## config.mk

```make
export PLATFORM = asap7
export DESIGN_NAME = pwm_capture
export DESIGN_NICKNAME = d
export VERILOG_FILES = /design/src/rtl/pwm_pkg.sv /design/src/rtl/pwm_div.sv /design/src/rtl/pwm_capture.sv
export SDC_FILE = /design/constraint.sdc
export NUM_CORES = 1
export LEC_CHECK = 0
export ABC_AREA = 1
export BUFFER_PORTS_ARGS = -buffer_cell BUFx2_ASAP7_75t_R
export CORE_MARGIN = 1
export CORE_UTILIZATION = 50
export CORNER = TC
export DETAILED_ROUTE_END_ITERATION = 16
export PLACE_DENSITY_LB_ADDON = 0.1
export SKIP_LAST_GASP = 1
export SLEW_MARGIN = 15
export SYNTH_ARGS = -nofsm -noshare
export SYNTH_HDL_FRONTEND = slang
export SYNTH_SLANG_ARGS = --single-unit
```

## constraint.sdc

```tcl
# times in ps, capacitances in fF
create_clock -name clk -period 330 [get_ports clk]
set_clock_uncertainty 20 [all_clocks]
set_input_delay 16.5 -clock clk [delete_from_list [all_inputs] [get_ports clk]]
set_output_delay 16.5 -clock clk [all_outputs]
set_load 1 [all_outputs]
```

## src/rtl/pwm_pkg.sv

```systemverilog
// pwm_pkg: shared state encoding and constants for the PWM capture block.
package pwm_pkg;

    // Capture FSM states.
    typedef enum logic [1:0] {
        ST_IDLE = 2'd0,
        ST_HIGH = 2'd1,
        ST_LOW  = 2'd2
    } state_e;

    // Default counter width and its saturation ceiling.
    localparam int unsigned CNT_W_DEF   = 16;
    localparam int unsigned CNT_MAX_DEF = (1 << CNT_W_DEF) - 1;

    // Pulse-per-burst counter width and ceiling.
    localparam int unsigned        BURST_W   = 8;
    localparam logic [BURST_W-1:0] BURST_MAX = '1;

    // Percent scaling: 100 fits in PCT_W bits; duty result is DUTY_W bits.
    localparam int unsigned PCT_FULL = 100;
    localparam int unsigned PCT_W    = 7;
    localparam int unsigned DUTY_W   = 8;

endpackage

```

## src/rtl/pwm_div.sv

```systemverilog
// pwm_div: start/busy/done restoring divider, one quotient bit per cycle.
// A start while busy reloads the operands, so a stale quotient never
// reaches result_o. done_o pulses N_W+1 cycles after start_i.
module pwm_div #(
    parameter int unsigned N_W = 23,   // dividend width
    parameter int unsigned D_W = 16,   // divisor width
    parameter int unsigned R_W = 8     // reported quotient width
) (
    input  logic           clk,
    input  logic           rst,
    input  logic           start_i,
    input  logic [N_W-1:0] dividend_i,
    input  logic [D_W-1:0] divisor_i,
    output logic           done_o,
    output logic [R_W-1:0] result_o
);

    localparam int unsigned CNT_BITS = $clog2(N_W + 1);

    logic                busy_q, busy_d;
    logic                done_q, done_d;
    logic [CNT_BITS-1:0] cnt_q, cnt_d;
    logic [D_W-1:0]      rem_q, rem_d;
    logic [D_W-1:0]      dvs_q, dvs_d;
    logic [N_W-1:0]      quot_q, quot_d;
    logic [R_W-1:0]      res_q, res_d;
    logic [D_W:0]        rem_sh;
    logic [D_W-1:0]      rem_sub;

    // Next-state: load on start, otherwise shift/subtract one bit while busy.
    always_comb begin
        // NOTE: every _d gets its default first; a path leaving one unassigned would infer a latch.
        busy_d  = busy_q;
        done_d  = 1'b0;
        cnt_d   = cnt_q;
        rem_d   = rem_q;
        dvs_d   = dvs_q;
        quot_d  = quot_q;
        res_d   = res_q;
        // Remainder is always below the divisor, so it fits D_W bits before the shift.
        rem_sh  = {rem_q, quot_q[N_W-1]};
        rem_sub = rem_sh[D_W-1:0] - dvs_q;

        if (start_i) begin
            busy_d = 1'b1;
            cnt_d  = CNT_BITS'(N_W);
            rem_d  = '0;
            quot_d = dividend_i;
            dvs_d  = divisor_i;
        end else if (busy_q) begin
            if (rem_sh >= {1'b0, dvs_q}) begin
                rem_d  = rem_sub;
                quot_d = {quot_q[N_W-2:0], 1'b1};
            end else begin
                rem_d  = rem_sh[D_W-1:0];
                quot_d = {quot_q[N_W-2:0], 1'b0};
            end
            cnt_d = cnt_q - 1'b1;
            if (cnt_q == CNT_BITS'(1)) begin
                busy_d = 1'b0;
                done_d = 1'b1;
                res_d  = quot_d[R_W-1:0];
            end
        end
    end

    // Divider state registers.
    always_ff @(posedge clk or posedge rst) begin
        // NOTE: non-blocking assignments so every flop samples pre-edge values.
        if (rst) begin
            busy_q <= 1'b0;
            done_q <= 1'b0;
            cnt_q  <= '0;
            rem_q  <= '0;
            dvs_q  <= '0;
            quot_q <= '0;
            res_q  <= '0;
        end else begin
            busy_q <= busy_d;
            done_q <= done_d;
            cnt_q  <= cnt_d;
            rem_q  <= rem_d;
            dvs_q  <= dvs_d;
            quot_q <= quot_d;
            res_q  <= res_d;
        end
    end

    assign done_o   = done_q;
    assign result_o = res_q;

endmodule

```

## src/rtl/pwm_capture.sv

```systemverilog
// pwm_capture: measures period and high time of a PWM input, counts pulses
// per burst and flags burst end after an idle timeout.
// Optional build macro DUTY_PCT_EN adds a duty-percent divider (pwm_div);
// without it measDuty/dutyValid are tied low.
module pwm_capture
    import pwm_pkg::*;
#(
    parameter int unsigned CNT_W       = CNT_W_DEF,
    parameter int unsigned TIMEOUT     = 1024,
    parameter int unsigned SYNC_STAGES = 2          // 2..3
) (
    input  logic               clk,
    input  logic               rst,
    input  logic               pwmIn,
    input  logic               enable,
    output logic [CNT_W-1:0]   measPeriod,
    output logic [CNT_W-1:0]   measHigh,
    output logic               measValid,
    output logic [BURST_W-1:0] burstCount,
    output logic               burstDone,
    output logic [DUTY_W-1:0]  measDuty,
    output logic               dutyValid
);

    localparam int unsigned       IDLE_W    = $clog2(TIMEOUT + 1);
    localparam logic [IDLE_W-1:0] IDLE_LAST = IDLE_W'(TIMEOUT - 1);

    logic [SYNC_STAGES-1:0] sync_q;
    logic                   prev_q;
    logic                   pwm_s;
    logic                   rise;
    logic                   fall;

    state_e             state_q, state_d;
    logic [CNT_W-1:0]   high_q, high_d;
    logic [CNT_W-1:0]   low_q, low_d;
    logic [CNT_W-1:0]   period_q, period_d;
    logic [CNT_W-1:0]   mhigh_q, mhigh_d;
    logic [BURST_W-1:0] pulse_q, pulse_d;
    logic [BURST_W-1:0] burst_q, burst_d;
    logic [IDLE_W-1:0]  idle_q, idle_d;
    logic               valid_q, valid_d;
    logic               done_q, done_d;

    logic [CNT_W:0]     sum;
    logic [CNT_W-1:0]   period_sat;
    logic               timeout;

    // Input synchroniser plus one-flop edge detector.
    always_ff @(posedge clk or posedge rst) begin
        if (rst) begin
            sync_q <= '0;
            prev_q <= 1'b0;
        end else begin
            sync_q <= {sync_q[SYNC_STAGES-2:0], pwmIn};
            prev_q <= sync_q[SYNC_STAGES-1];
        end
    end

    assign pwm_s = sync_q[SYNC_STAGES-1];
    assign rise  = pwm_s & ~prev_q;
    assign fall  = ~pwm_s & prev_q;

    // Period sum is one bit wider so overflow clamps instead of wrapping.
    assign sum        = {1'b0, high_q} + {1'b0, low_q};
    assign period_sat = sum[CNT_W] ? '1 : sum[CNT_W-1:0];
    assign timeout    = (idle_q == IDLE_LAST);

    // Next-state and strobe logic for the capture FSM.
    always_comb begin
        state_d  = state_q;
        high_d   = high_q;
        low_d    = low_q;
        pulse_d  = pulse_q;
        idle_d   = idle_q;
        period_d = period_q;
        mhigh_d  = mhigh_q;
        burst_d  = burst_q;
        valid_d  = 1'b0;
        done_d   = 1'b0;

        if (!enable) begin
            state_d = ST_IDLE;
            high_d  = '0;
            low_d   = '0;
            pulse_d = '0;
            idle_d  = '0;
        end else begin
            case (state_q)
                ST_IDLE: begin
                    high_d  = '0;
                    low_d   = '0;
                    pulse_d = '0;
                    idle_d  = '0;
                    // First edge of a burst: nothing to report yet.
                    if (rise) begin
                        state_d = ST_HIGH;
                        high_d  = CNT_W'(1);
                        pulse_d = BURST_W'(1);
                    end
                end
                ST_HIGH: begin
                    if (fall) begin
                        state_d = ST_LOW;
                        low_d   = CNT_W'(1);
                        idle_d  = '0;
                    end else if (timeout) begin
                        // Partial period is dropped; only the pulse count is reported.
                        state_d = ST_IDLE;
                        burst_d = pulse_q;
                        done_d  = 1'b1;
                        high_d  = '0;
                        low_d   = '0;
                        pulse_d = '0;
                        idle_d  = '0;
                    end else begin
                        high_d = (&high_q) ? high_q : high_q + 1'b1;
                        idle_d = idle_q + 1'b1;
                    end
                end
                ST_LOW: begin
                    // A rise beats a simultaneous timeout.
                    if (rise) begin
                        state_d  = ST_HIGH;
                        period_d = period_sat;
                        mhigh_d  = high_q;
                        valid_d  = 1'b1;
                        high_d   = CNT_W'(1);
                        low_d    = '0;
                        pulse_d  = (pulse_q == BURST_MAX) ? pulse_q : pulse_q + 1'b1;
                        idle_d   = '0;
                    end else if (timeout) begin
                        state_d = ST_IDLE;
                        burst_d = pulse_q;
                        done_d  = 1'b1;
                        high_d  = '0;
                        low_d   = '0;
                        pulse_d = '0;
                        idle_d  = '0;
                    end else begin
                        low_d  = (&low_q) ? low_q : low_q + 1'b1;
                        idle_d = idle_q + 1'b1;
                    end
                end
                default: begin
                    state_d = ST_IDLE;
                    high_d  = '0;
                    low_d   = '0;
                    pulse_d = '0;
                    idle_d  = '0;
                end
            endcase
        end
    end

    // FSM, counters and measurement output registers.
    always_ff @(posedge clk or posedge rst) begin
        if (rst) begin
            state_q  <= ST_IDLE;
            high_q   <= '0;
            low_q    <= '0;
            pulse_q  <= '0;
            idle_q   <= '0;
            period_q <= '0;
            mhigh_q  <= '0;
            burst_q  <= '0;
            valid_q  <= 1'b0;
            done_q   <= 1'b0;
        end else begin
            state_q  <= state_d;
            high_q   <= high_d;
            low_q    <= low_d;
            pulse_q  <= pulse_d;
            idle_q   <= idle_d;
            period_q <= period_d;
            mhigh_q  <= mhigh_d;
            burst_q  <= burst_d;
            valid_q  <= valid_d;
            done_q   <= done_d;
        end
    end

    assign measPeriod = period_q;
    assign measHigh   = mhigh_q;
    assign measValid  = valid_q;
    assign burstCount = burst_q;
    assign burstDone  = done_q;

`ifdef DUTY_PCT_EN
    // high*100 always fits CNT_W+PCT_W bits; high <= period keeps the quotient <= 100.
    logic [CNT_W+PCT_W-1:0] div_num;

    assign div_num = (CNT_W + PCT_W)'(mhigh_q) * (CNT_W + PCT_W)'(PCT_FULL);

    pwm_div #(
        .N_W (CNT_W + PCT_W),
        .D_W (CNT_W),
        .R_W (DUTY_W)
    ) u_div (
        .clk        (clk),
        .rst        (rst),
        .start_i    (valid_q),
        .dividend_i (div_num),
        .divisor_i  (period_q),
        .done_o     (dutyValid),
        .result_o   (measDuty)
    );
`else
    assign measDuty  = '0;
    assign dutyValid = 1'b0;
`endif

endmodule

```

==> results of run 1 <==
==> worst max-delay path: stages, from the launching register on <==
cell	delay, ps
DFFASRHQNx1	66
INVx1	18
NAND2x1	14
FAx1	27
INVx1	22
AOI21x1	18
OAI21x1	15
OAI21x1	20
NAND2x1	12
AOI21x1	29
BUFx3	31
OA21x2	23
==> power by group <==
group          internal [W]  switching [W]
sequential         0.000274      0.0000175
clock             0.0000732       0.000131
combinational     0.0000692      0.0000715
total              0.000417       0.000220
==> area by class of cell <==
class / count / area share, %
Timing Repair Buffer: 170 / 12.05
Clock buffer: 10 / 0.9279
Clock inverter: 6 / 0.6628
Tie cell: 107 / 3.868
Sequential cell: 98 / 30.71
Multi-Input combinational cell: 488 / 44.38
Tap cell: 104 / 2.507
Inverter: 129 / 4.893
==> cells in the final DEF (no fill, tap or decap), types with 5 or more instances in the layout <==
| cell type | synthesis | routed |
|---|---|---|
| INVx1 | 120 | 118 |
| NOR2x1 | 105 | 105 |
| BUFx3 | 11 | 104 |
| DFFASRHQNx1 | 98 | 98 |
| TIEHIx1 | 1 | 98 |
| NAND2x1 | 83 | 83 |
| BUFx2 | 28 | 56 |
| AO21x1 | 42 | 42 |
| AOI21x1 | 40 | 40 |
| OAI21x1 | 36 | 36 |
| XOR2x2 | 33 | 33 |
| AND3x1 | 23 | 23 |
| AND2x2 | 22 | 22 |
| OAI22x1 | 17 | 17 |
| NAND3x1 | 20 | 16 |
| OA21x2 | 14 | 14 |
| XNOR2x2 | 10 | 10 |
| TIELOx1 | 1 | 9 |
| BUFx4 | 0 | 9 |
| BUFx6f | 3 | 8 |
| NOR2x2 | 7 | 7 |
| NAND2x2 | 7 | 7 |
| INVx2 | 6 | 6 |
| NAND3x2 | 2 | 6 |
| AOI22x1 | 6 | 6 |
| INVx3 | 1 | 5 |
==> through the flow <==
stage | hold slack, ps | utilization [%] | power, W | std cells
2_1_floorplan | -13.88 | - | 0.0003960 | 865
6_report | 3.626 | 61.14 | 0.0006374 | 1112
4_1_cts | 2.466 | 60.11 | 0.0006396 | 1091
3_3_place_gp | 2.255 | 58.33 | 0.0004340 | 1056
3_5_place_dp | 2.360 | 58.33 | 0.0004358 | 1056
5_1_grt | 1.885 | 61.14 | 0.0006623 | 1112
==> per-layer routing <==
layer  vias to the layer above  share of wire (%)  global-route usage [%]
M7                           -                  0                       0
M6                           0                  0                       0
M5                           2                2.7                   2.150
M4                          55                6.0                   1.815
M3                         289                 54                   20.31
M2                        3797                 37                   19.57
M1                        2731                  -                       -
==> sequential cells by signal, summed over array words and instances, names as in the netlist <==
| register | cells |
|---|---|
| burstDone | 1 |
| low_q | 16 |
| measPeriod | 16 |
| prev_q | 1 |
| state_q | 2 |
| burstCount | 8 |
| idle_q | 11 |
| high_q | 16 |
| pulse_q | 8 |
| measValid | 1 |
| sync_q | 2 |
| measHigh | 16 |
==> cell families (layout without fill, tap and decap cells) <==
group                    after synthesis  in the layout  share of synthesized area [%]
other                                  2            107                        0.08764
AO/OA/AOI/OAI                        159            159                          17.89
AND/OR/NAND/NOR                      285            285                          28.25
buffers and inverters                172            315                          9.436
XOR/XNOR                              43             43                          6.909
flip-flops                            98             98                          37.22
adder cells (fa/ha/maj)                1              1                         0.2045
==> final timing paths <==
kind                       slack [ps]                   from                        end  depth (start not counted)
setup reg to reg                   -3  high_q[0]$_DFFE_PP0P_  measPeriod[1]$_DFFE_PP0P_                         11
hold reg to reg                    27    sync_q[0]$_DFF_PP0_        sync_q[1]$_DFF_PP0_                          1
max in group asynchronous         224                    rst  measPeriod[6]$_DFFE_PP0P_                          6
min in group clk                    4                 enable     pulse_q[0]$_DFFE_PP0P_                          5
setup / recovery                   -3  high_q[0]$_DFFE_PP0P_  measPeriod[1]$_DFFE_PP0P_                         11
hold / removal                      4                    rst        idle_q[9]$_DFF_PP0_                          6
==> timing repair <==
item	in CTS	in global routing
gates resized for setup	3	1
gates cloned	1	0
hold buffers	11	0
hold endpoints to repair	42	0
setup buffers	7	21
pin swaps	7	9
setup endpoints to repair	19	46
==> impl_metrics.csv, run 1 <==
group,metric,value,unit
sta,layout_min_cycle_time,332.8,ps
cells_and_area,multi_input_area,53.70,µm²
sta,slew_viol_final,0,
worst_setup_path,cp_max_fo,6,
floorplan,num_rows,52,
power,vdd_ir_drop_max,1968,µV
detailed_routing,wl,1895,µm
grt,overflow,0,
sta,max_slew_margin,56.26,%
power,leakage,105.9,nW
detailed_routing,m4WireLength,113,µm
synth,yosysTopAreaCellShare,37.22,%
detailed_routing,vias,6874,
floorplan,die_w,16.13,µm
sta,timing.final.setup_violations,7,
sta,rsz0062_at_grt,"true",
synth,yosysSeqAreaShare,37.22,%
power,power_density,5268,nW/µm²
worst_setup_path,crit_path_end_kind,"flip-flop",
clocking,cts_buffers,9,
detailed_routing,via_per_inst,6.182,
sta,setup_ws,-2.788,ps
sta,finalSetupTns,-12.51,ps
grt,grtUsageTotal,9.078,%
sta,tightest_slew,140.0,ps
cells_and_area,diodes,0,
worst_setup_path,cp-start-kind,"flip-flop",
detailed_routing,dr.pass1.iters,4,
clocking,clock-sinks,98,
cells_and_area,drive_above_1_share,30.06,%
clocking,cts_tree,"built",
cells_and_area,num-nets-final,1008,
synth,syn_avg_cell_area,0.1313,µm²
synth,ys.flop_type,"DFFASRHQNx1",
place,dp_slack,-3.468,ps
run_status,outcome,"complete, but fails checks",
worst_setup_path,crit_type,"flip-flop to flip-flop",
synth,yosys_warnings,1,
cells_and_area,syn2layout_area_growth,21.21,%
cells_and_area,final.fill_count,1081,
sta,finalCritPeriodShare,100.8,%
clocking,cts_htree_levels,3,
synth,syn_inst,760,
synth,synthTopCellsByCount,"120 x INVx1, 105 x NOR2x1, 98 x DFFASRHQNx1",
detailed_routing,postRouteAntennaNets,0,
place,gp_congestion,0.6065,
detailed_routing,drtIter0Drc,83,
worst_setup_path,arrival,364,ps
job,cap_violations,0,
detailed_routing,drc,0,
sta,max_freq,3005,MHz
worst_setup_path,cp.required,361,ps
place,io_buffers,45,
clocking,clk_path_buf_depth,2,
synth,synth_top_cell_by_area,"DFFASRHQNx1",
cells_and_area,fin_area,121.0,µm²
clocking,clock_latency,68,ps
sta,hold_viol_final,0,
clocking,cts_root_buf,"BUFx4",
run_status,violations,"negative setup slack",
synth,ys_ff_latch,98,
detailed_routing,avgRoutedWirePerCell,1.704,µm
synth,synthTopCellsByArea,"DFFASRHQNx1 37%, NOR2x1 9.2%, NAND2x1 7.3%",
clocking,clk_pin_slew,31,ps
detailed_routing,m3WireLength,1031,µm
synth,synth_cell_types,41,
grt,grt_max_degree,42,
floorplan,die_h,16.13,µm
detailed_routing,drt-m2-wl,698,µm
cells_and_area,regArea,37.15,µm²
floorplan,start_util,50.44,%
floorplan,dieArea,260.1,µm²
place,place_hpwl,1510,µm
floorplan,core,197.9,µm²
hold_path,min_path_type,"input pin to async pin",
synth,async_reset_ff_share,100.0,%
place,post_dp_cell_area,115.4,µm²
grt,first_global_vias,6542,
grt,grt_pass1_wl,3111,µm
synth,synth_most_common_cell,"INVx1",
floorplan,ioPinCount,55,
synth,netlist_area,99.82,µm²
No activity file was read; power rests on OpenSTA's default activity.
==> run 2: changes to the inputs <==
--- a/config.mk
+++ b/config.mk
@@ -6,11 +6,11 @@
 export NUM_CORES = 1
 export LEC_CHECK = 0
 export ABC_AREA = 1
-export BUFFER_PORTS_ARGS = -buffer_cell BUFx2_ASAP7_75t_R
 export CORE_MARGIN = 1
 export CORE_UTILIZATION = 50
 export CORNER = TC
 export DETAILED_ROUTE_END_ITERATION = 16
+export DONT_BUFFER_PORTS = 1
 export PLACE_DENSITY_LB_ADDON = 0.1
 export SKIP_LAST_GASP = 1
 export SLEW_MARGIN = 15
==> constraint.sdc (replaced) <==
# times in ps, capacitances in fF
create_clock -name clk -period 370 [get_ports clk]
set_clock_uncertainty 20 [all_clocks]
set_input_delay 18.5 -clock clk [delete_from_list [all_inputs] [get_ports clk]]
set_output_delay 18.5 -clock clk [all_outputs]
set_load 1 [all_outputs]
==> run 2 against run 1 <==
  * The flow now finishes without violations
  * Non-clock buffer count fell by 95
  * Routed wire length decreased by 3.9%
  * Largest cell class unchanged
  * Critical path depth fell by 1
  * Fmax fell by 6.2%
  * Final cell count down 8.5%
  * Critical path type unchanged
  * Register-to-register slack improved by 18 ps
  * Clock power fell by 8%
  * First-iteration DRC count up 46%
  * Combinational power fell by 28%
  * Sequential share of layout area increased by 2.3 points
  * Flip-flop and latch count unchanged
  * Utilization shrank 4.2 points
==> impl_metrics.csv, run 2 (synthesized netlist as in run 1, its figures left out) <==
group,metric,value,unit
run_status,outcome,"completed",
power,leakage,89.39,nW
place,gp_congestion,0.5948,
cells_and_area,multi_input_area,53.16,µm²
sta,hold_viol_final,0,
grt,first_global_vias,6113,
detailed_routing,wl,1822,µm
cells_and_area,fin_cells,1017,
clocking,clk_pin_slew,31,ps
job,cap_violations,0,
worst_setup_path,r2r_cells,10,
cells_and_area,regArea,37.15,µm²
cells_and_area,final.fill_count,1084,
worst_setup_path,crit_path_end_kind,"flip-flop",
power,internal-power,0.0003645,W
detailed_routing,dr.pass1.iters,4,
clocking,cts_root_buf,"BUFx4",
power,p_sw_share,33.85,%
clocking,cts_htree_levels,3,
detailed_routing,avgRoutedWirePerCell,1.792,µm
clocking,cts_buffers,9,
floorplan,die_h,16.13,µm
worst_setup_path,slowest_stage,"DFFASRHQNx1",
floorplan,core,197.9,µm²
clocking,cts_tree,"built",
sta,slew_viol_final,0,
worst_setup_path,path_common_cell,"NOR2x2",
power,p_seq_share,47.2,%
detailed_routing,vias,6478,
cells_and_area,mostFrequentLayoutCell,"INVx1",
sta,max_freq,2820,MHz
power,power_frac_clock,34.3,%
place,io_buffers,0,
power,power_density,4894,nW/µm²
power,p_sw,0.0001866,W
worst_setup_path,path_cells,"BUFx3 -> NOR2x2 -> NAND2x2 -> NOR2x2 -> NAND3x2 -> NOR2x2 -> NAND3x2 -> BUFx3 -> NAND3x1 -> NAND2x1",
hold_path,min_path_type,"input pin to async pin",
floorplan,die_w,16.13,µm
worst_setup_path,r2r-start,"high_q[0]$_DFFE_PP0P_",
worst_setup_path,rrSetupSlack,15,ps
worst_setup_path,r2r_end,"high_q[4]$_DFFE_PP0P_",
detailed_routing,drtIter0Drc,121,
floorplan,num_rows,52,
sta,timing.final.setup_violations,0,
cells_and_area,syn2layout_area_growth,12.84,%
grt,grt_max_degree,57,
place,dp_cells,965,
worst_setup_path,cp-start-kind,"flip-flop",
worst_setup_path,crit_path_max_incr_delay,64,ps
detailed_routing,via_per_inst,6.370,
cells_and_area,num-nets-final,913,
worst_setup_path,cp_max_fo,11,
power,p_comb_share,18.5,%
cells_and_area,layout_common_cells,"118 x INVx1, 105 x NOR2x1, 98 x DFFASRHQNx1, 98 x TIEHIx1, 83 x NAND2x1",
worst_setup_path,cp.required,401,ps
cells_and_area,diodes,0,
grt,grtUsageTotal,8.688,%
worst_setup_path,crit_type,"flip-flop to flip-flop",
clocking,clock-sinks,98,
grt,grt_pass1_wl,2947,µm
floorplan,start_util,50.44,%
power,vdd_ir_drop_max,2118,µV
clocking,clock_latency,68,ps
cells_and_area,drive_above_1_share,22.23,%
floorplan,ioPinCount,55,
worst_setup_path,arrival,385,ps
clocking,clk_path_buf_depth,2,
sta,max_slew_margin,70.78,%
grt,overflow,0,
detailed_routing,drc,0,
sta,tightest_slew,93.50,ps
sta,layout_min_cycle_time,354.7,ps
sta,rsz0062_at_grt,"false",
sta,finalCritPeriodShare,95.86,%
place,place_hpwl,1439,µm
sta,finalSetupTns,0,ps
floorplan,dieArea,260.1,µm²
detailed_routing,postRouteAntennaNets,0,
[run 2: cell types whose count changed in the layout (fill, tap and decap cells not counted), moves of 2 or more]
cell / before / now
BUFx3: 104 / 50
BUFx2: 56 / 19
BUFx6f: 8 / 4
NAND3x1: 16 / 20
NAND3x2: 6 / 2
INVx3: 5 / 2
BUFx10: 1 / 3
INVx5: 2 / 4
[run 2: what timing repair did]
item	CTS	global route
endpoints found under the hold margin	108	18
setup buffers	0	16
gates resized for setup	0	1
setup endpoints to repair	0	22
hold buffers	17	1
[run 2: power groups by stage]
stage	Sequential (W)	Combinational [W]	Clock, W
after floorplan	0.000268	0.0000851	0
after global placement	0.000269	0.0000922	0
after detailed placement	0.000269	0.0000932	0
after CTS	0.000261	0.0000973	0.000192
after global routing	0.000262	0.000109	0.000203
final	0.000260	0.000102	0.000189
[run 2: worst max path at each step]
stage	startpoint	end	slack [ps]	cells past startpoint
floorplan	low_q[0]$_DFFE_PP0P_	measPeriod[12]$_DFFE_PP0P_	4	12
global placement	high_q[1]$_DFFE_PP0P_	high_q[14]$_DFFE_PP0P_	16	9
detailed placement	state_q[0]$_DFFE_PP0P_	measPeriod[8]$_DFFE_PP0P_	9	9
CTS	state_q[0]$_DFFE_PP0P_	measPeriod[8]$_DFFE_PP0P_	2	9
global route	high_q[0]$_DFFE_PP0P_	high_q[14]$_DFFE_PP0P_	2	10
finish	high_q[0]$_DFFE_PP0P_	high_q[4]$_DFFE_PP0P_	15	10
[run 2: final cells by class]
class / instances / area share (%)
Clock buffer: 12 / 1.243
Clock inverter: 4 / 0.3495
Inverter: 129 / 5.243
Multi-Input combinational cell: 488 / 47.20
Sequential cell: 98 / 32.98
Tap cell: 104 / 2.693
Tie cell: 107 / 4.155
Timing Repair Buffer: 75 / 6.136
[run 2: critical path: cells and delay by family, from the launching register on]
| family | cells | cell delay, ps |
|---|---|---|
| buffers and inverters | 2 | 71 |
| flip-flops | 1 | 64 |
| AND/OR/NAND/NOR | 8 | 175 |
[run 2: metrics by stage]
step                      setup slack, ps  power (W)  cell area (µm²)  hold slack, ps  utilization, %
after global placement              16.26  0.0003607            107.3          -11.82           54.24
after global routing                2.408  0.0005734            112.6           7.957           56.92
after CTS                           2.013  0.0005503            110.4           9.244           55.78
final                               15.33  0.0005512            112.6           11.94           56.92
after detailed placement            9.036  0.0003618            107.3          -11.82           54.24
after floorplan                     3.993  0.0003527            104.4          -11.88               -
[run 2: metal layers]
metal / vias to the layer above / global-route usage (%) / wire length, µm
M7: - / 0 / 0
M6: 0 / 0 / 0
M5: 0 / 2.072 / 45
M4: 55 / 1.830 / 94
M3: 235 / 19.47 / 1003
M2: 3643 / 18.57 / 679
M1: 2545 / - / -
